The PDK used here is IHP SG13G2 with a modified .lib file: the timing, capacitance and power values were changed, while the .lef, .gds and wire RC files are unchanged. All results below are for the modified .lib, and differ from what the original PDK gives.

### src/rtl/combine_sched_pkg.sv
// Shared constants and types for the two-producer pair-packing scheduler.
package combine_sched_pkg;

  localparam int DW = 25;
  localparam int PW = 2 * DW;

  typedef enum logic {
    ST_IDLE = 1'b0,
    ST_BUSY = 1'b1
  } state_t;

  typedef logic src_t;

endpackage

### src/rtl/combine_sched_if.sv
// Producer lanes, grant status and packed output handshake of combine_sched.
interface combine_sched_if;
  import combine_sched_pkg::*;

  logic [1:0]    req;
  logic [DW-1:0] din0;
  logic          din0_valid;
  logic          din0_ready;
  logic [DW-1:0] din1;
  logic          din1_valid;
  logic          din1_ready;
  logic [1:0]    gnt;
  logic          busy;
  logic [PW-1:0] dout;
  logic          dout_valid;
  logic          dout_ready;
  src_t          dout_src;

  modport master (
    output req, din0, din0_valid, din1, din1_valid, dout_ready,
    input  din0_ready, din1_ready, gnt, busy, dout, dout_valid, dout_src
  );

  modport slave (
    input  req, din0, din0_valid, din1, din1_valid, dout_ready,
    output din0_ready, din1_ready, gnt, busy, dout, dout_valid, dout_src
  );

endinterface

### src/rtl/combine_sched_pair_packer.sv
// Half-pair register plus output register: joins two accepted words into one
// tagged pair and holds it until the consumer takes it.
module pair_packer
  import combine_sched_pkg::*;
(
  input  logic          clk,
  input  logic          rst,
  input  logic          accept,
  input  logic [DW-1:0] data,
  input  src_t          src,
  input  logic          dout_ready,
  output logic          space,
  output logic [PW-1:0] dout,
  output logic          dout_valid,
  output src_t          dout_src
);

  logic [DW-1:0] half;
  logic          half_full;

  // A second word may only land if the output slot is free or being drained now.
  assign space = !(half_full && dout_valid && !dout_ready);

  always_ff @(posedge clk or posedge rst) begin
    if (rst) begin
      half       <= '0;
      half_full  <= 1'b0;
      dout       <= '0;
      dout_valid <= 1'b0;
      dout_src   <= 1'b0;
    end else begin
      if (dout_valid && dout_ready)
        dout_valid <= 1'b0;
      if (accept) begin
        if (half_full) begin
          dout       <= {half, data};
          dout_valid <= 1'b1;
          dout_src   <= src;
          half       <= '0;
          half_full  <= 1'b0;
        end else begin
          half       <= data;
          half_full  <= 1'b1;
        end
      end
    end
  end

endmodule

### src/rtl/combine_sched.sv
// Round-robin burst arbiter sharing one pair packer between two producers.
//   state   | meaning
//   ST_IDLE | no burst; arbitrate pending requests
//   ST_BUSY | granted producer streams BURST words into the packer
module combine_sched
  import combine_sched_pkg::*;
#(
  parameter int BURST = 256,
  parameter int CW    = $clog2(BURST)
) (
  input logic            clk,
  input logic            rst,
  combine_sched_if.slave bus
);

  state_t        state;
  logic [1:0]    gnt_r;
  logic          busy_r;
  logic [CW-1:0] cnt;
  src_t          last_gnt;
  src_t          pick;
  src_t          g;
  logic          sel_valid;
  logic [DW-1:0] sel_data;
  logic          space;
  logic          accept;
  logic [PW-1:0] pk_dout;
  logic          pk_valid;
  src_t          pk_src;

  assign g         = gnt_r[1];
  assign sel_valid = g ? bus.din1_valid : bus.din0_valid;
  assign sel_data  = g ? bus.din1 : bus.din0;
  assign accept    = busy_r && space && sel_valid;

  assign bus.din0_ready = busy_r && gnt_r[0] && space;
  assign bus.din1_ready = busy_r && gnt_r[1] && space;
  assign bus.gnt        = gnt_r;
  assign bus.busy       = busy_r;
  assign bus.dout       = pk_dout;
  assign bus.dout_valid = pk_valid;
  assign bus.dout_src   = pk_src;

  // Tie goes to whoever was not served last.
  always_comb begin
    pick = bus.req[1];
    if (bus.req == 2'b11)
      pick = ~last_gnt;
  end

  always_ff @(posedge clk or posedge rst) begin
    if (rst) begin
      state    <= ST_IDLE;
      gnt_r    <= 2'b00;
      busy_r   <= 1'b0;
      cnt      <= '0;
      last_gnt <= 1'b1;
    end else begin
      case (state)
        ST_IDLE: begin
          if (bus.req != 2'b00) begin
            gnt_r    <= pick ? 2'b10 : 2'b01;
            last_gnt <= pick;
            busy_r   <= 1'b1;
            state    <= ST_BUSY;
          end
        end
        ST_BUSY: begin
          if (accept) begin
            if (cnt == CW'(BURST - 1)) begin
              cnt    <= '0;
              gnt_r  <= 2'b00;
              busy_r <= 1'b0;
              state  <= ST_IDLE;
            end else begin
              cnt <= cnt + CW'(1);
            end
          end
        end
        default: state <= ST_IDLE;
      endcase
    end
  end

  pair_packer u_packer (
    .clk        (clk),
    .rst        (rst),
    .accept     (accept),
    .data       (sel_data),
    .src        (g),
    .dout_ready (bus.dout_ready),
    .space      (space),
    .dout       (pk_dout),
    .dout_valid (pk_valid),
    .dout_src   (pk_src)
  );

endmodule

### src/flat_wrapper.sv
// flat-port wrapper written by rule: the top's interface ports become plain ports
module combine_sched_flat import combine_sched_pkg::*;
#(
  parameter int BURST = 256,
  parameter int CW    = $clog2(BURST)
)
  (clk, rst, bus_req, bus_din0, bus_din0_valid, bus_din1, bus_din1_valid, bus_dout_ready, bus_din0_ready, bus_din1_ready, bus_gnt, bus_busy, bus_dout, bus_dout_valid, bus_dout_src);
  combine_sched_if bus_i ();
  input logic clk;
  input logic rst;
  input wire logic [$bits(bus_i.req)-1:0] bus_req;
  input wire logic [$bits(bus_i.din0)-1:0] bus_din0;
  input wire logic [$bits(bus_i.din0_valid)-1:0] bus_din0_valid;
  input wire logic [$bits(bus_i.din1)-1:0] bus_din1;
  input wire logic [$bits(bus_i.din1_valid)-1:0] bus_din1_valid;
  input wire logic [$bits(bus_i.dout_ready)-1:0] bus_dout_ready;
  output wire logic [$bits(bus_i.din0_ready)-1:0] bus_din0_ready;
  output wire logic [$bits(bus_i.din1_ready)-1:0] bus_din1_ready;
  output wire logic [$bits(bus_i.gnt)-1:0] bus_gnt;
  output wire logic [$bits(bus_i.busy)-1:0] bus_busy;
  output wire logic [$bits(bus_i.dout)-1:0] bus_dout;
  output wire logic [$bits(bus_i.dout_valid)-1:0] bus_dout_valid;
  output wire logic [$bits(bus_i.dout_src)-1:0] bus_dout_src;
  assign bus_i.req = bus_req;
  assign bus_i.din0 = bus_din0;
  assign bus_i.din0_valid = bus_din0_valid;
  assign bus_i.din1 = bus_din1;
  assign bus_i.din1_valid = bus_din1_valid;
  assign bus_i.dout_ready = bus_dout_ready;
  assign bus_din0_ready = bus_i.din0_ready;
  assign bus_din1_ready = bus_i.din1_ready;
  assign bus_gnt = bus_i.gnt;
  assign bus_busy = bus_i.busy;
  assign bus_dout = bus_i.dout;
  assign bus_dout_valid = bus_i.dout_valid;
  assign bus_dout_src = bus_i.dout_src;
  combine_sched #(.BURST(BURST), .CW(CW)) u_core (.clk(clk), .rst(rst), .bus(bus_i));
endmodule
### config.mk
export PLATFORM = ihp-sg13g2
export DESIGN_NAME = combine_sched_flat
export DESIGN_NICKNAME = d
export VERILOG_FILES = /design/src/rtl/combine_sched_pkg.sv /design/src/rtl/combine_sched_if.sv /design/src/rtl/combine_sched_pair_packer.sv /design/src/rtl/combine_sched.sv /design/src/flat_wrapper.sv
export SDC_FILE = /design/constraint.sdc
export NUM_CORES = 1
export LEC_CHECK = 0
export ABC_AREA = 0
export BUFFER_PORTS_ARGS = -buffer_cell sg13g2_buf_2
export CAP_MARGIN = 20
export CORE_MARGIN = 24
export CORE_UTILIZATION = 40
export DETAILED_ROUTE_END_ITERATION = 8
export LIB_FILES = /design/modified/sg13g2_stdcell_typ_1p20V_25C.lib
export PLACE_DENSITY = 0.71
export SETUP_SLACK_MARGIN = 0.02
export SLEW_MARGIN = 20
export SYNTH_ARGS = -nofsm -noshare
export SYNTH_HDL_FRONTEND = slang
export SYNTH_SLANG_ARGS = --single-unit
### constraint.sdc
create_clock -name clk -period 2.6 [get_ports clk]
set_input_delay 0.13 -clock clk [delete_from_list [all_inputs] [get_ports clk]]
set_output_delay 0.13 -clock clk [all_outputs]
set_load 0.005 [all_outputs]
### ihp-sg13g2_excerpts/config.mk
# Some lines of ihp-sg13g2/config.mk
# The design's config.mk overrides what is set with ?=.
export DONT_USE_CELLS += \
sg13g2_lgcp_1 \
sg13g2_sighold \
sg13g2_slgcp_1 \
sg13g2_dfrbp_2
export IO_PLACER_V ?= Metal2
export IO_PLACER_H ?= Metal3
export MIN_ROUTING_LAYER    ?= Metal2
export MAX_ROUTING_LAYER    ?= Metal5
### ihp-sg13g2_excerpts/tech.lef
# Some lines of ihp-sg13g2/lef/sg13g2_tech.lef
LAYER Metal2
  TYPE ROUTING ;
  DIRECTION VERTICAL ;
  PITCH 0.48 ;
  WIDTH 0.20 ;
END Metal2
LAYER Metal3
  TYPE ROUTING ;
  DIRECTION HORIZONTAL ;
  PITCH 0.42 ;
  WIDTH 0.20 ;
END Metal3
LAYER Metal4
  TYPE ROUTING ;
  DIRECTION VERTICAL ;
  PITCH 0.48 ;
  WIDTH 0.20 ;
END Metal4
LAYER Metal5
  TYPE ROUTING ;
  DIRECTION HORIZONTAL ;
  PITCH 0.42 ;
  WIDTH 0.20 ;
END Metal5
# Some lines of ihp-sg13g2/lef/sg13g2_stdcell.lef
SITE CoreSite
  CLASS CORE ;
  SIZE 0.48 BY 3.78 ;
END CoreSite
### ihp-sg13g2_excerpts/setRC.tcl
# Some lines of ihp-sg13g2/setRC.tcl
# kohm/um and pF/um, for estimates until the routed wires are extracted.
set_layer_rc -layer Metal2 -resistance 2.53519E-03 -capacitance 1.69121E-04
set_layer_rc -layer Metal3 -resistance 1.54329E-03 -capacitance 1.82832E-04
set_layer_rc -layer Metal4 -resistance 6.31424E-04 -capacitance 1.66454E-04
set_layer_rc -layer Metal5 -resistance 6.84051E-04 -capacitance 8.57431E-05
set_wire_rc -signal -resistance 2.07259E-03 -capacitance 1.73072E-04
set_wire_rc -clock -resistance 2.48603E-03 -capacitance 1.44812E-04
### ihp-sg13g2_excerpts/modified/cells.lib
/* Modified .lib (not the original IHP SG13G2 values) */
/* An excerpt, not the whole library; the values are the modified ones that the flow read. Cells:
   for some kinds of gate, the type with the most total area after synthesis (run 1). Some cells of
   the worst setup path after layout (run 1) are included. Delay tables are given for some arcs of
   that path, cut to the rows and columns near its slews and loads. Of an arc's conditions, only
   those that set its delay on the path are kept. Further tables are examples, with their first few
   index points only. Other cells, attributes and tables are omitted. */
/* /design/modified/sg13g2_stdcell_typ_1p20V_25C.lib (modified) */
library (sg13g2_stdcell_typ_1p20V_25C) {
  delay_model : table_lookup;
  capacitive_load_unit (1,pf);
  leakage_power_unit : "1pW";
  time_unit : "1ns";
  voltage_unit : "1V";
  input_threshold_pct_fall : 50;
  input_threshold_pct_rise : 50;
  nom_voltage : 1.2;
  output_threshold_pct_fall : 50;
  output_threshold_pct_rise : 50;
  slew_lower_threshold_pct_fall : 20;
  slew_lower_threshold_pct_rise : 20;
  slew_upper_threshold_pct_fall : 80;
  slew_upper_threshold_pct_rise : 80;
  power_lut_template (POWER_7x7ds1) {
    variable_1 : input_transition_time;
    variable_2 : total_output_net_capacitance;
  }
  lu_table_template (TIMING_DELAY_7x7ds1) {
    variable_1 : input_net_transition;
    variable_2 : total_output_net_capacitance;
  }
  power_lut_template (passive_POWER_7x1ds1) {
    variable_1 : input_transition_time;
  }
  cell (sg13g2_a21o_1) {
    area : 12.7008;
    cell_leakage_power : 115.556;
    pin (X) {
      direction : "output";
      function : "((A1*A2)+B1)";
      internal_power () {
        related_pin : "B1";
        rise_power (POWER_7x7ds1) {
          index_1 ("0.0186, 0.0966");
          index_2 ("0.001, 0.0234");
          values ( \
            "0.00626402, 0.0066811", \
            "0.00590719, 0.00626116" \
          );
        }
      }
    }
    pin (A1) {
      direction : "input";
      capacitance : 0.0026904;
      rise_capacitance : 0.00268288;
      fall_capacitance : 0.00269794;
    }
    pin (A2) {
      direction : "input";
      capacitance : 0.00277927;
      rise_capacitance : 0.00282288;
      fall_capacitance : 0.00273565;
    }
    pin (B1) {
      direction : "input";
      capacitance : 0.00260531;
      rise_capacitance : 0.002669;
      fall_capacitance : 0.00254164;
    }
  }
  cell (sg13g2_a21oi_1) {
    area : 9.072;
    pin (Y) {
      direction : "output";
      function : "!((A1*A2)+B1)";
      timing () {
        related_pin : "B1";
        timing_sense : negative_unate;
        timing_type : combinational;
        when : "(A1 * !A2)";
        cell_rise (TIMING_DELAY_7x7ds1) {
          index_1 ("0.0186, 0.0966, 0.174");
          index_2 ("0.001, 0.0234");
          values ( \
            "0.0477919, 0.192113", \
            "0.0771921, 0.230169", \
            "0.0951078, 0.266461" \
          );
        }
      }
    }
    pin (A1) {
      direction : "input";
      capacitance : 0.00298378;
      rise_capacitance : 0.00295606;
      fall_capacitance : 0.0030115;
    }
    pin (A2) {
      direction : "input";
      capacitance : 0.003019;
      rise_capacitance : 0.00306486;
      fall_capacitance : 0.00297313;
    }
    pin (B1) {
      direction : "input";
      capacitance : 0.00284951;
      rise_capacitance : 0.00291931;
      fall_capacitance : 0.00277971;
    }
  }
  cell (sg13g2_and2_1) {
    area : 9.072;
    cell_leakage_power : 101.831;
    pin (X) {
      direction : "output";
      function : "(A*B)";
      timing () {
        related_pin : "A";
        timing_sense : positive_unate;
        timing_type : combinational;
        cell_rise (TIMING_DELAY_7x7ds1) {
          index_1 ("0.0186, 0.0966, 0.174");
          index_2 ("0.001, 0.0234");
          values ( \
            "0.0848608, 0.172905", \
            "0.126064, 0.215354", \
            "0.153102, 0.24345" \
          );
        }
      }
    }
    pin (A) {
      direction : "input";
      capacitance : 0.00287309;
      rise_capacitance : 0.00287514;
      fall_capacitance : 0.00287104;
    }
    pin (B) {
      direction : "input";
      capacitance : 0.00286582;
      rise_capacitance : 0.00292613;
      fall_capacitance : 0.0028055;
    }
  }
  cell (sg13g2_buf_1) {
    area : 7.2576;
    pin (X) {
      direction : "output";
      function : "A";
      timing () {
        related_pin : "A";
        timing_sense : positive_unate;
        timing_type : combinational;
        cell_rise (TIMING_DELAY_7x7ds1) {
          index_1 ("0.0186, 0.0966, 0.174, 0.3294");
          index_2 ("0.001, 0.0234, 0.039");
          values ( \
            "0.0834975, 0.193729, 0.266937", \
            "0.139397, 0.250703, 0.32403", \
            "0.174364, 0.286909, 0.360096", \
            "0.223285, 0.340543, 0.413592" \
          );
        }
      }
    }
    pin (A) {
      direction : "input";
      capacitance : 0.00196915;
      rise_capacitance : 0.00199468;
      fall_capacitance : 0.00194362;
    }
  }
  cell (sg13g2_buf_8) {
    area : 23.5872;
    cell_leakage_power : 782.74;
    pin (X) {
      direction : "output";
      function : "A";
    }
    pin (A) {
      direction : "input";
      capacitance : 0.00745223;
      rise_capacitance : 0.0075767;
      fall_capacitance : 0.00732777;
    }
  }
  cell (sg13g2_dfrbpq_1) {
    area : 48.9888;
    cell_leakage_power : 336.941;
    pin (Q) {
      direction : "output";
      function : "IQ";
      timing () {
        related_pin : "CLK";
        timing_sense : non_unate;
        timing_type : rising_edge;
        cell_rise (TIMING_DELAY_7x7ds1) {
          index_1 ("0.0186, 0.0966");
          index_2 ("0.001, 0.0234");
          values ( \
            "0.176633, 0.250358", \
            "0.219088, 0.293463" \
          );
        }
      }
    }
    pin (CLK) {
      direction : "input";
      capacitance : 0.00235423;
      rise_capacitance : 0.00252395;
      fall_capacitance : 0.00215622;
      internal_power () {
        rise_power (passive_POWER_7x1ds1) {
          index_1 ("0.0186, 0.0966, 0.174");
          values ( \
            "0.0108259, 0.0104473, 0.0104732" \
          );
        }
      }
    }
    pin (D) {
      direction : "input";
      capacitance : 0.00120668;
      rise_capacitance : 0.0011981;
      fall_capacitance : 0.00121526;
    }
    pin (RESET_B) {
      direction : "input";
      capacitance : 0.00432366;
      rise_capacitance : 0.0043321;
      fall_capacitance : 0.00431662;
    }
    ff (IQ,IQN) {
      clear : "RESET_B'";
      clocked_on : "CLK";
      next_state : "D";
    }
  }
  cell (sg13g2_dlygate4sd3_1) {
    area : 16.3296;
    pin (X) {
      direction : "output";
      function : "A";
      timing () {
        related_pin : "A";
        timing_sense : positive_unate;
        timing_type : combinational;
        cell_rise (TIMING_DELAY_7x7ds1) {
          index_1 ("0.0966, 0.174");
          index_2 ("0.001, 0.0234");
          values ( \
            "0.647924, 0.778866", \
            "0.698332, 0.829135" \
          );
        }
      }
    }
    pin (A) {
      direction : "input";
      capacitance : 0.00130652;
      rise_capacitance : 0.00129035;
      fall_capacitance : 0.0013227;
    }
  }
  cell (sg13g2_inv_1) {
    area : 5.4432;
    cell_leakage_power : 36.5419;
    pin (Y) {
      direction : "output";
      function : "!(A)";
      timing () {
        related_pin : "A";
        timing_sense : negative_unate;
        timing_type : combinational;
        cell_rise (TIMING_DELAY_7x7ds1) {
          index_1 ("0.0186, 0.0966");
          index_2 ("0.001, 0.0234");
          values ( \
            "0.0242663, 0.100178", \
            "0.0470034, 0.150307" \
          );
        }
      }
    }
    pin (A) {
      direction : "input";
      capacitance : 0.00235131;
      rise_capacitance : 0.00239374;
      fall_capacitance : 0.00230888;
    }
  }
  cell (sg13g2_mux2_1) {
    area : 18.144;
    cell_leakage_power : 234.022;
    pin (X) {
      direction : "output";
      function : "(!S*A0)+(S*A1)";
      timing () {
        related_pin : "A0";
        timing_sense : positive_unate;
        timing_type : combinational;
        cell_rise (TIMING_DELAY_7x7ds1) {
          index_1 ("0.0186, 0.0966, 0.174");
          index_2 ("0.001, 0.0234");
          values ( \
            "0.0894269, 0.169364", \
            "0.129626, 0.209939", \
            "0.156981, 0.238305" \
          );
        }
      }
      internal_power () {
        related_pin : "S";
        rise_power (POWER_7x7ds1) {
          index_1 ("0.0186, 0.0966");
          index_2 ("0.001, 0.0234");
          values ( \
            "0.011346, 0.0118217", \
            "0.0112318, 0.0116834" \
          );
        }
      }
    }
    pin (A0) {
      direction : "input";
      capacitance : 0.00239127;
      rise_capacitance : 0.00242779;
      fall_capacitance : 0.00235475;
    }
    pin (A1) {
      direction : "input";
      capacitance : 0.00248076;
      rise_capacitance : 0.00251713;
      fall_capacitance : 0.0024444;
    }
    pin (S) {
      direction : "input";
      capacitance : 0.00434327;
      rise_capacitance : 0.00438307;
      fall_capacitance : 0.00430347;
    }
  }
  cell (sg13g2_nand2_1) {
    area : 7.2576;
    cell_leakage_power : 67.4338;
    pin (Y) {
      direction : "output";
      function : "!(A*B)";
      timing () {
        related_pin : "A";
        timing_sense : negative_unate;
        timing_type : combinational;
        cell_rise (TIMING_DELAY_7x7ds1) {
          index_1 ("0.0186, 0.0966");
          index_2 ("0.001, 0.0234");
          values ( \
            "0.0395293, 0.151137", \
            "0.0760477, 0.225353" \
          );
        }
      }
    }
    pin (A) {
      direction : "input";
      capacitance : 0.00236646;
      rise_capacitance : 0.00240066;
      fall_capacitance : 0.00233226;
    }
    pin (B) {
      direction : "input";
      capacitance : 0.00244206;
      rise_capacitance : 0.00253874;
      fall_capacitance : 0.00234536;
    }
  }
  cell (sg13g2_nor2b_1) {
    area : 9.072;
    pin (Y) {
      direction : "output";
      function : "!(A+!B_N)";
      timing () {
        related_pin : "A";
        timing_sense : negative_unate;
        timing_type : combinational;
        cell_fall (TIMING_DELAY_7x7ds1) {
          index_1 ("0.174, 0.3294, 0.6408");
          index_2 ("0.001, 0.0234, 0.039");
          values ( \
            "0.0833564, 0.23585, 0.303205", \
            "0.105202, 0.31449, 0.401302", \
            "0.133445, 0.429566, 0.547839" \
          );
        }
      }
    }
    pin (A) {
      direction : "input";
      capacitance : 0.00330353;
      rise_capacitance : 0.00338704;
      fall_capacitance : 0.00322003;
    }
    pin (B_N) {
      direction : "input";
      capacitance : 0.0025605;
      rise_capacitance : 0.00259463;
      fall_capacitance : 0.00252639;
    }
  }
  cell (sg13g2_nor3_1) {
    area : 9.072;
    cell_leakage_power : 109.347;
    pin (Y) {
      direction : "output";
      function : "!(A+B+C)";
    }
    pin (A) {
      direction : "input";
      capacitance : 0.00340241;
      rise_capacitance : 0.00335625;
      fall_capacitance : 0.00344856;
    }
    pin (B) {
      direction : "input";
      capacitance : 0.00341515;
      rise_capacitance : 0.00340429;
      fall_capacitance : 0.00342602;
    }
    pin (C) {
      direction : "input";
      capacitance : 0.0032756;
      rise_capacitance : 0.00336308;
      fall_capacitance : 0.00318811;
    }
  }
  cell (sg13g2_o21ai_1) {
    area : 9.072;
    cell_leakage_power : 73.4512;
    pin (Y) {
      direction : "output";
      function : "!((A1+A2)*B1)";
      timing () {
        related_pin : "A2";
        timing_sense : negative_unate;
        timing_type : combinational;
        cell_fall (TIMING_DELAY_7x7ds1) {
          index_1 ("0.0186, 0.0966, 0.174");
          index_2 ("0.001, 0.0234");
          values ( \
            "0.0389292, 0.132336", \
            "0.0619399, 0.167054", \
            "0.0745186, 0.195675" \
          );
        }
      }
    }
    pin (A1) {
      direction : "input";
      capacitance : 0.00401214;
      rise_capacitance : 0.00412237;
      fall_capacitance : 0.00390191;
    }
    pin (A2) {
      direction : "input";
      capacitance : 0.00397531;
      rise_capacitance : 0.00419777;
      fall_capacitance : 0.00375286;
    }
    pin (B1) {
      direction : "input";
      capacitance : 0.00381946;
      rise_capacitance : 0.00392655;
      fall_capacitance : 0.00371237;
    }
  }
  cell (sg13g2_xnor2_1) {
    area : 14.5152;
    cell_leakage_power : 132.442;
    pin (Y) {
      direction : "output";
      function : "!(A^B)";
      timing () {
        related_pin : "A";
        timing_sense : non_unate;
        timing_type : combinational;
        cell_rise (TIMING_DELAY_7x7ds1) {
          index_1 ("0.0186, 0.0966, 0.174");
          index_2 ("0.001, 0.0234, 0.039");
          values ( \
            "0.0734347, 0.25166, 0.373068", \
            "0.110616, 0.295087, 0.416987", \
            "0.133714, 0.332595, 0.455548" \
          );
        }
      }
    }
    pin (A) {
      direction : "input";
      capacitance : 0.00500339;
      rise_capacitance : 0.00503293;
      fall_capacitance : 0.00497385;
    }
    pin (B) {
      direction : "input";
      capacitance : 0.0045286;
      rise_capacitance : 0.00454755;
      fall_capacitance : 0.00450964;
    }
  }
}
Results with the modified .lib:
* The excerpt's cells in the synthesized netlist (run 1)
** Instances and area
- dfrbpq_1 :: count 91, total area 4458.0 µm²
- mux2_1 :: count 27, total area 489.9 µm²
- a21o_1 :: count 26, total area 330.2 µm²
- o21ai_1 :: count 28, total area 254.0 µm²
- nor3_1 :: count 27, total area 244.9 µm²
- nand2_1 :: count 33, total area 239.5 µm²
- a21oi_1 :: count 26, total area 235.9 µm²
- nor2b_1 :: count 25, total area 226.8 µm²
- xnor2_1 :: count 7, total area 101.6 µm²
- buf_8 :: count 4, total area 94.3 µm²
- buf_1 :: count 10, total area 72.6 µm²
- and2_1 :: count 3, total area 27.2 µm²
- inv_1 :: count 4, total area 21.8 µm²
- types not in the excerpt (11) :: count 33, total area 364.7 µm²
- total :: count 344, total area 7161.4 µm²

* Cell delays on the worst setup path of the routed design (run 1)
Extracted parasitics: loads include the wires, and delays are computed at the effective capacitance, not at the whole load.
** Start of the path
- Path type :: reg2reg
- Clock arrival at the launching flip-flop :: 0.5667 ns
** Arc by arc
- dfrbpq_1 :: pins CLK to Q, edge in and out rise to rise, input wire delay 0.0000 ns, input slew 0.0627 ns, load capacitance 0.0150 pF, arc delay 0.2468 ns
- buf_1 :: pins A to X, edge in and out rise to rise, input wire delay 0.0001 ns, input slew 0.0781 ns, load capacitance 0.0377 pF, arc delay 0.3040 ns
- buf_1 :: pins A to X, edge in and out rise to rise, input wire delay 0.0011 ns, input slew 0.2672 ns, load capacitance 0.0280 pF, arc delay 0.3404 ns
- buf_1 :: pins A to X, edge in and out rise to rise, input wire delay 0.0003 ns, input slew 0.2037 ns, load capacitance 0.0363 pF, arc delay 0.3574 ns
- nor2b_1 :: pins A to Y, edge in and out rise to fall, input wire delay 0.0006 ns, input slew 0.2585 ns, load capacitance 0.0072 pF, arc delay 0.1459 ns
- a21oi_1 :: pins B1 to Y, edge in and out fall to rise, input wire delay 0.0001 ns, input slew 0.1046 ns, load capacitance 0.0092 pF, arc delay 0.1360 ns
- dlygate4sd3_1 :: pins A to X, edge in and out rise to rise, input wire delay 0.0001 ns, input slew 0.1180 ns, load capacitance 0.0046 pF, arc delay 0.6827 ns
- o21ai_1 :: pins A2 to Y, edge in and out rise to fall, input wire delay 0.0000 ns, input slew 0.0672 ns, load capacitance 0.0020 pF, arc delay 0.0575 ns
** At the end point
- Arrival time :: 2.8396 ns
- Required time :: 3.0379 ns
- Path slack :: 0.1983 ns

Results with the modified .lib:
==> flow_metrics.tcl, run 1 <==
set metrics [dict create \
    violations "max-fanout violations" \
    synth_mux_area_share_pct 6.84 \
    path_buf_inv 4 \
    synth_cells 344 \
    hold_path_depth 5 \
    cp_slowest_stage_delay_ns 0.68 \
    synth_compound_gate_area_share_pct 11.5 \
    worstHoldPathType "in2reg" \
    crit_family "buffers and inverters" \
    drive_gt1_share_pct 23.1 \
    synth_comb_area_leader "simple AND/OR/NAND/NOR gates" \
    place_worst_setup_slack_ns 0.423 \
    placed_area_mm2 0.00828 \
    cts_max_level 4 \
    ys.warnings.count 1 \
    post_cts_resized 0 \
    ios 114 \
    clock_latency_ns 0.57 \
    drt-initial-drc-count 244 \
    cp_max_fo 8 \
    grt_first_pass_wirelength_mm 24.7 \
    drv_fanout 1 \
    wire_per_inst_um 28.1 \
    slew_violations 0 \
    antenna_cells 0 \
    nets 625 \
    critPathCaptureType "register" \
    cts_buffer_depth 2 \
    cts_tree "built" \
    drt.antenna.violating_nets 0 \
    finalClockSkew_ns 0.00472 \
    worstPathRequired_ns 3.04 \
    grt_antenna_before_repair 0 \
    grt_pass1_vias 3459 \
    post-dp-hpwl_mm 11.8 \
    synthToLayoutAreaGrowth_pct 36.0 \
    wl_mm 16.1 \
    cp_data_arrival_time_ns 2.84 \
    vias_per_cell 5.74 \
    crit_cells 7 \
    fin_tns_setup_ns 0 \
    root_buffer "buf_4" \
    final_cell_area_mm2 0.00974 \
    path_common_cell "buf_1" \
    grt_max_degree 17 \
    syn_nets 401 \
    tightest_slew_ns 0.451 \
    track_usage_pct 6.62 \
    critical_path_class "reg2reg" \
    first_pass_iters 4 \
    setup_ws_ns 0.198 \
    synth.avg_cell_area_um2 20.8 \
    max_slew_margin_pct 82.0 \
    place_congestion 0.548 \
    crit_chain "buf_1 -> buf_1 -> buf_1 -> nor2b_1 -> a21oi_1 -> dlygate4sd3_1 -> o21ai_1" \
    rr_worst_depth 7 \
    synth_cell_types 24 \
    r2r_start "u_core.bus.gnt[1]" \
    setup_viol 0 \
    p_per_area_mw_per_mm2 436 \
    fin_crit_ns 2.40 \
    die_h_um 182 \
    drv_cap 0 \
    timing.fmax_mhz 416 \
    worst_setup_path_start_kind "register" \
    syn_area_mm2 0.00716 \
    final_hold_viol_count 0 \
    irDropWorstVdd_mv 6.23 \
    gr-total-overflow 0 \
    cts_buffers 17 \
    synth_xor_area_share_pct 1.82 \
    cts_sinks 91 \
    start_util_pct 41.8 \
    hp-start "bus_din0[19]" \
    die-area_mm2 0.0331 \
    drcViolationCount 0 \
    period_share_pct 92.4 \
    worst_path_max_delay_cell "dlygate4sd3_1" \
    ys_ff_latch 91 \
    num_rows 34 \
    cts_setup_buffers 0 \
    crit_start "u_core.bus.gnt[1]" \
    clk_pin_slew_ns 0.06 \
    tap_cells 0 \
    status "complete, but fails checks" \
    die_w_um 182 \
    synth.yosys.seq_area_share_pct 62.2 \
    final_util_pct 56.8 \
    rsz0062_at_grt "no" \
    vias 3276 \
    core-area_mm2 0.0171 \
    synthSimpleGateAreaFrac_pct 13.2 \
    p_leak_uw 0.462 \
    port_buffers 113 \
]
==> power by group <==
group	switching [µW]	total (µW)	internal, µW
Clock	315	715	400
Combinational	386	871	485
Sequential	156	2660	2510
Total	857	4250	3390
==> layout by cell type (no fill, tap or decap), drive strengths merged <==
cell	synthesis	layout
xor2	2	2
nor2	5	5
and3	2	2
nor3	28	28
nor4	1	1
buf	25	183
nor2b	25	25
and2	3	3
nand4	3	3
nand2b	2	2
nand3	5	5
a21o	26	26
inv	4	9
dlygate4sd3	0	64
nand3b	1	1
dfrbpq	91	91
a21oi	26	26
nand2	33	33
xnor2	7	7
mux2	27	27
o21ai	28	28
==> kinds of logic (layout without fill, tap and decap cells) <==
family	count (synthesis)	after routing
flops	91	91
buf+inv	29	256
compound gates	80	80
mux	27	27
xor+xnor	9	9
simple gates	108	108
==> cells in the mapped netlist <==
| cell type | number | area [µm²] |
|---|---|---|
| nand4_1 | 3 | 32.7 |
| and3_1 | 2 | 25.4 |
| mux2_1 | 27 | 490 |
| buf_2 | 6 | 54.4 |
| inv_1 | 4 | 21.8 |
| nor4_2 | 1 | 21.8 |
| nor2b_1 | 25 | 227 |
| a21o_1 | 26 | 330 |
| o21ai_1 | 28 | 254 |
| nand3b_1 | 1 | 12.7 |
| nand2b_1 | 2 | 18.1 |
| a21oi_1 | 26 | 236 |
| buf_4 | 5 | 72.6 |
| xor2_1 | 2 | 29.0 |
| nand3_1 | 5 | 45.4 |
| nor3_2 | 1 | 16.3 |
| nor2_1 | 5 | 36.3 |
| buf_8 | 4 | 94.3 |
| xnor2_1 | 7 | 102 |
| and2_1 | 3 | 27.2 |
| nand2_1 | 33 | 240 |
| dfrbpq_1 | 91 | 4460 |
| nor3_1 | 27 | 245 |
| buf_1 | 10 | 72.6 |
==> sequential cells by signal, summed over array words and instances, names as in the netlist <==
register and cells:
u_core.bus.busy 1, u_core.bus.gnt 2, u_core.cnt 8, u_core.last_gnt 1, u_core.state 1, u_core.u_packer.dout 50
u_core.u_packer.dout_src 1, u_core.u_packer.dout_valid 1, u_core.u_packer.half 25, u_core.u_packer.half_full 1
==> worst paths after layout <==
check	end	slack [ns]
worst min register to register	u_core.cnt[2]	0.35
min in group asynchronous	u_core.u_packer.half[2]	0.64
worst min-delay path	u_core.u_packer.half[19]	0.03
worst max register to register	u_core.u_packer.dout[14]	0.20
max in group asynchronous	u_core.u_packer.dout[39]	1.08
worst max-delay path	u_core.u_packer.dout[14]	0.20
==> what timing repair did <==
action                                  CTS  global route
endpoints found under the hold margin    56             2
hold buffers                             62             2
endpoints found under the setup margin    0             0
==> tightest hold or removal path, delay by kind of cell <==
family / cells / cell delay [ns]
buffers and inverters: 1 / 0.09
AO/OA/AOI/OAI: 2 / 0.17
AND/OR/NAND/NOR: 2 / 0.19
==> stage by stage <==
stage | hold WS (ns) | cells | power, µW
6_report | 0.0336 | 571 | 4250
5_1_grt | 0.0108 | 571 | 4460
3_3_place_gp | 0.313 | 485 | 3510
4_1_cts | 0.00178 | 569 | 4280
3_5_place_dp | 0.331 | 485 | 3530
2_1_floorplan | 0.261 | 344 | 3160
==> area by class of cell <==
cell class	instances	area [µm²]
clock buffers	17	392
clock inverters	5	27.2
fillers	883	7410
inverters	4	21.8
multi-input cells	224	2390
flip-flops and latches	91	4460
repair buffers	230	2450
==> routing by layer <==
layer / share of wire [%] / up-vias / track usage (%) / wire (µm)
Metal5: 0 / - / 0 / 0
Metal4: 3.0 / 0 / 0.0806 / 484
Metal3: 41 / 76 / 9.81 / 6530
Metal2: 56 / 1487 / 17.5 / 9040
Metal1: - / 1713 / - / -
Power figures use the tool's default switching activity.
==> run 2: changes to the inputs <==
--- a/config.mk
+++ b/config.mk
@@ -12,7 +12,6 @@
 export CORE_UTILIZATION = 40
 export DETAILED_ROUTE_END_ITERATION = 8
 export LIB_FILES = /design/modified/sg13g2_stdcell_typ_1p20V_25C.lib
-export PLACE_DENSITY = 0.71
 export SETUP_SLACK_MARGIN = 0.02
 export SLEW_MARGIN = 20
 export SYNTH_ARGS = -nofsm -noshare
Results with the modified .lib:
==> run 2 against run 1 <==
  * Setup slack improved by 0.030 ns
  * Non-clock buffer count is 2 lower
  * Critical path depth unchanged
  * Wire length grew 1.1%
  * Via count grew 1.0%
  * Design area about the same
  * Clock-buffer cell count stayed put
  * Fmax is 1.3% higher
  * Largest power group unchanged
  * The flow still finishes with violations (max-fanout violations)
  * Die area did not move
  * Critical endpoint is now u_core.u_packer.dout[8]
==> flow_metrics.tcl, run 2 (same netlist as run 1, synthesis figures left out) <==
set metrics [dict create \
    status "complete, but fails checks" \
    violations "max-fanout violations" \
    worstHoldPathType "in2reg" \
    clk_pin_slew_ns 0.07 \
    tap_cells 0 \
    final_cell_mix "buf_2 (119), dfrbpq_1 (91), dlygate4sd3_1 (64)" \
    cp_max_fo 8 \
    finalClockSkew_ns 0.00631 \
    use_metal3_pct 10.0 \
    clock_latency_ns 0.59 \
    cts_max_level 4 \
    p_leak_uw 0.462 \
    die-area_mm2 0.0331 \
    path_buf_inv 3 \
    wire_per_inst_um 28.5 \
    ios 114 \
    use_metal2_pct 17.5 \
    final_common_cell "buf_2" \
    root_buffer "buf_4" \
    slew_violations 0 \
    drt-initial-drc-count 159 \
    placed_area_mm2 0.00827 \
    cts_setup_buffers 0 \
    cts_buffers 17 \
    fin_crit_ns 2.37 \
    p_per_area_mw_per_mm2 438 \
    grt_first_pass_wirelength_mm 24.8 \
    period_share_pct 91.2 \
    post-dp-hpwl_mm 11.9 \
    grt_antenna_before_repair 0 \
    antenna_cells 0 \
    path_common_cell "buf_1" \
    rsz0062_at_grt "no" \
    cp_slowest_stage_delay_ns 0.65 \
    die_h_um 182 \
    cts_tree "built" \
    worstPathRequired_ns 3.05 \
    cts_buffer_depth 2 \
    cts_sinks 91 \
    grt_pass1_vias 3429 \
    tightest_slew_ns 0.506 \
    nets 623 \
    drv_cap 0 \
    vias 3309 \
    drt.antenna.violating_nets 0 \
    irDropWorstVdd_mv 4.70 \
    place_congestion 0.541 \
    cp_data_arrival_time_ns 2.82 \
    crit_chain "mux2_1 -> nand4_1 -> buf_1 -> buf_1 -> nand2_1 -> o21ai_1 -> dlygate4sd3_1" \
    top_regs "u_core.u_packer.dout: 50 flops, u_core.u_packer.half: 25 flops, u_core.cnt: 8 flops" \
    worst_setup_path_start_kind "register" \
    track_usage_pct 6.68 \
    core-area_mm2 0.0171 \
    final_hold_viol_count 0 \
    crit_family "buffers and inverters" \
    num_rows 34 \
    max_slew_margin_pct 79.8 \
    worst_path_max_delay_cell "dlygate4sd3_1" \
    port_buffers 113 \
    drive_gt1_share_pct 24.3 \
    first_pass_iters 4 \
    grt_most_used_layer "Metal2" \
    use_metal4_pct 0 \
    start_util_pct 41.8 \
    gr-total-overflow 0 \
    die_w_um 182 \
    largest_reg_flops 50 \
    wl_mm 16.2 \
    synthToLayoutAreaGrowth_pct 36.0 \
    top_register "u_core.u_packer.dout" \
    final_cell_area_mm2 0.00974 \
    drcViolationCount 0 \
    critPathCaptureType "register" \
    timing.fmax_mhz 422 \
    grt_max_degree 17 \
    critical_path_class "reg2reg" \
    setup_viol 0 \
    fin_tns_setup_ns 0 \
    drv_fanout 1 \
    vias_per_cell 5.82 \
]
## run 2: cell types whose count changed in the layout (fill, tap and decap cells not counted)
cell	change
buf_1	-8
buf_2	+6
## run 2: area by class of cell
| class | count | area [µm²] |
|---|---|---|
| sequential | 91 | 4460 |
| clock buffer | 17 | 392 |
| fill | 894 | 7410 |
| clock inverter | 5 | 27.2 |
| multi-input combinational | 224 | 2390 |
| inverter | 4 | 21.8 |
| timing repair buffer | 228 | 2450 |
## run 2: metrics by stage
step                setup WS (ns)  hold WS (ns)  power, µW  util (%)  cells
floorplan                   0.621         0.261       3160         -    344
global placement            0.572         0.315       3520      48.2    483
detailed placement          0.480         0.326       3540      48.2    483
CTS                        0.0316       0.00123       4290      56.7    569
global route               0.0726       0.00296       4480      56.8    569
finish                      0.228        0.0180       4260      56.8    569
## run 2: timing repair
item / CTS / global route
setup endpoints to repair: 0 / 4
hold buffers: 64 / 0
resized for setup: 0 / 3
endpoints found under the hold margin: 56 / 0
## run 2: worst paths after layout
| kind | from | endpoint | slack (ns) | cells after the start |
|---|---|---|---|---|
| setup / recovery | u_core.bus.gnt[1] | u_core.u_packer.dout[8] | 0.23 | 7 |
| hold / removal | bus_din0[20] | u_core.u_packer.half[20] | 0.02 | 5 |
| setup reg to reg | u_core.bus.gnt[1] | u_core.u_packer.dout[8] | 0.23 | 7 |
| hold reg to reg | u_core.cnt[2] | u_core.cnt[2] | 0.35 | 1 |
| max in group asynchronous | rst | u_core.u_packer.dout[40] | 0.97 | 6 |
| min in group asynchronous | rst | u_core.u_packer.half[17] | 0.60 | 3 |
## run 2: power breakdown
group / internal, µW / switching (µW)
logic: 489 / 389
registers: 2510 / 167
clock network: 401 / 311
total: 3400 / 867
## run 2: worst register-to-register path: stages, from the launching register on
cell and delay [ns]:
dfrbpq_1 0.29, mux2_1 0.23, nand4_1 0.29, buf_1 0.30, buf_1 0.27, nand2_1 0.13, o21ai_1 0.06, dlygate4sd3_1 0.65
## run 2: routing by layer
layer | wire, µm | up-vias
Metal5 | 0 | -
Metal2 | 9200 | 1540
Metal1 | - | 1704
Metal3 | 6720 | 65
Metal4 | 306 | 0
==> run 3: changes to the inputs <==
--- a/config.mk
+++ b/config.mk
@@ -12,8 +12,9 @@
 export CORE_UTILIZATION = 40
 export DETAILED_ROUTE_END_ITERATION = 8
 export LIB_FILES = /design/modified/sg13g2_stdcell_typ_1p20V_25C.lib
+export PLACE_DENSITY = 0.69
 export SETUP_SLACK_MARGIN = 0.02
-export SLEW_MARGIN = 20
+export SLEW_MARGIN = 15
 export SYNTH_ARGS = -nofsm -noshare
 export SYNTH_HDL_FRONTEND = slang
 export SYNTH_SLANG_ARGS = --single-unit
Results with the modified .lib:
==> run 3 against run 2 <==
  * The run still ends with max-fanout violations unresolved
  * Clock power hardly changed
  * Cell count rose by 0.35%
  * Setup slack improved by 0.018 ns
  * Critical path depth increased by 1
  * Global-route usage fell by 0.26 points
  * Register-to-register slack better by 0.02 ns
  * Total power fell by 0.48%
  * Die area did not move
  * Hold slack better by 0.0086 ns
  * Wire length shrank 3.5%
  * Combinational power down 1%
  * Non-clock buffer count grew 2
  * Critical path type unchanged
==> flow_metrics.tcl, run 3 (same netlist as run 1, synthesis figures left out) <==
set metrics [dict create \
    fin_crit_ns 2.35 \
    hold_path_depth 5 \
    use_metal4_pct 0 \
    routed-wl-metal4_um 192 \
    grt_pass1_vias 3313 \
    p_leak_uw 0.461 \
    rrSetupSlack_ns 0.25 \
    cts_tree "built" \
    drive_gt1_share_pct 24.7 \
    wl_mm 15.7 \
    vias 3213 \
    timing.fmax_mhz 425 \
    critPathCaptureType "register" \
    r2r_start "u_core.bus.gnt[1]" \
    tap_cells 0 \
    die-area_mm2 0.0331 \
    top_register "u_core.u_packer.dout" \
    grt_antenna_before_repair 0 \
    cp_max_fo 8 \
    root_buffer "buf_4" \
    cts_max_level 4 \
    regArea_mm2 0.00446 \
    p_per_area_mw_per_mm2 436 \
    ios 114 \
    first_pass_iters 4 \
    irDropWorstVdd_mv 5.07 \
    grt_first_pass_wirelength_mm 23.8 \
    hp-start "bus_din0[3]" \
    final_cell_area_mm2 0.00973 \
    crit_start "u_core.bus.gnt[1]" \
    drcViolationCount 0 \
    finalClockSkew_ns 0.0101 \
    drt-initial-drc-count 154 \
    final_util_pct 56.7 \
    fin_tns_setup_ns 0 \
    max_slew_margin_pct 77.8 \
    cts_buffer_depth 2 \
    clock_latency_ns 0.58 \
    top_regs "u_core.u_packer.dout: 50 flops, u_core.u_packer.half: 25 flops, u_core.cnt: 8 flops" \
    wire_per_inst_um 27.4 \
    cp_data_arrival_time_ns 2.81 \
    grt_max_degree 17 \
    final_common_cell "buf_2" \
    start_util_pct 41.8 \
    nets 625 \
    largest_reg_flops 50 \
    place_congestion 0.558 \
    slew_violations 0 \
    core-area_mm2 0.0171 \
    placed_area_mm2 0.00831 \
    critical_path_class "reg2reg" \
    clk_pin_slew_ns 0.07 \
    fillers 895 \
    die_h_um 182 \
    final_hold_viol_count 0 \
    rr_worst_depth 8 \
    num_rows 34 \
    antenna_cells 0 \
    setup_viol 0 \
    cts_setup_buffers 0 \
    status "complete, but fails checks" \
    vias_per_cell 5.63 \
    route.metal3.wl_mm 6.59 \
    worstHoldPathType "in2reg" \
    rsz0062_at_grt "no" \
    track_usage_pct 6.43 \
    synthToLayoutAreaGrowth_pct 35.9 \
    violations "max-fanout violations" \
    tightest_slew_ns 0.556 \
    die_w_um 182 \
    cts_sinks 91 \
    post-dp-hpwl_mm 11.8 \
    metal2_length_mm 8.89 \
    whs_endpoint "u_core.u_packer.half[3]" \
    grt_most_used_layer "Metal2" \
    worstPathRequired_ns 3.05 \
    use_metal2_pct 16.8 \
    gr-total-overflow 0 \
    cts_buffers 17 \
    final_cell_mix "buf_2 (122), dfrbpq_1 (91), dlygate4sd3_1 (61)" \
    use_metal3_pct 9.72 \
    drv_fanout 1 \
    drt.antenna.violating_nets 0 \
    drv_cap 0 \
    multiInputGateArea_mm2 0.00239 \
    worst_setup_path_start_kind "register" \
    worstReg2RegEnd "u_core.u_packer.half[14]" \
    period_share_pct 90.5 \
    port_buffers 113 \
]
[run 3: changes by cell type in the layout (fill, tap and decap cells not counted), sizes merged]
cell / delta
buf: +5
dlygate4sd3: -3
[run 3: repair_timing]
action / in CTS / in global routing
resized for setup: 0 / 3
endpoints found under the setup margin: 0 / 5
hold buffers: 60 / 1
hold endpoints to repair: 56 / 1
[run 3: layout make-up]
type / count / share of cell area [%]
flip-flops and latches: 91 / 45.8
repair buffers: 230 / 25.1
multi-input cells: 224 / 24.5
clock buffers: 17 / 4.03
clock inverters: 5 / 0.280
inverters: 4 / 0.224
[run 3: critical path, cell delays in order, from the launching register on]
cell and delay (ns):
dfrbpq_1 0.27, buf_2 0.25, buf_2 0.24, buf_2 0.24, nor2b_1 0.17, a21oi_1 0.08, dlygate4sd3_1 0.70, nor3_1 0.17
a21o_1 0.12
[run 3: stage by stage]
step	hold slack [ns]	worst slack [ns]	total power [µW]	instances
floorplan	0.261	0.621	3160	344
global placement	0.317	0.531	3520	488
detailed placement	0.316	0.477	3550	488
CTS	0.00141	0.100	4290	570
global route	0.00681	0.121	4470	571
finish	0.0266	0.246	4240	571
[run 3: worst max-delay path by stage]
stage,endpoint,slack [ns]
after detailed placement,u_core.u_packer.dout[20],0.48
after global placement,u_core.u_packer.dout_src,0.53
after CTS,u_core.u_packer.half[14],0.10
after global routing,u_core.u_packer.half[14],0.12
final,u_core.u_packer.half[14],0.25
after floorplan,u_core.bus.busy,0.62
[run 3: report_power, final]
group / switching (µW) / internal, µW
logic: 379 / 486
clock network: 310 / 401
registers: 160 / 2510
total: 850 / 3390
[run 3: metal layers]
| metal | vias up | part of all wire, % |
|---|---|---|
| Metal1 | 1713 | - |
| Metal3 | 45 | 42 |
| Metal5 | - | 0 |
| Metal2 | 1455 | 57 |
| Metal4 | 0 | 1.2 |
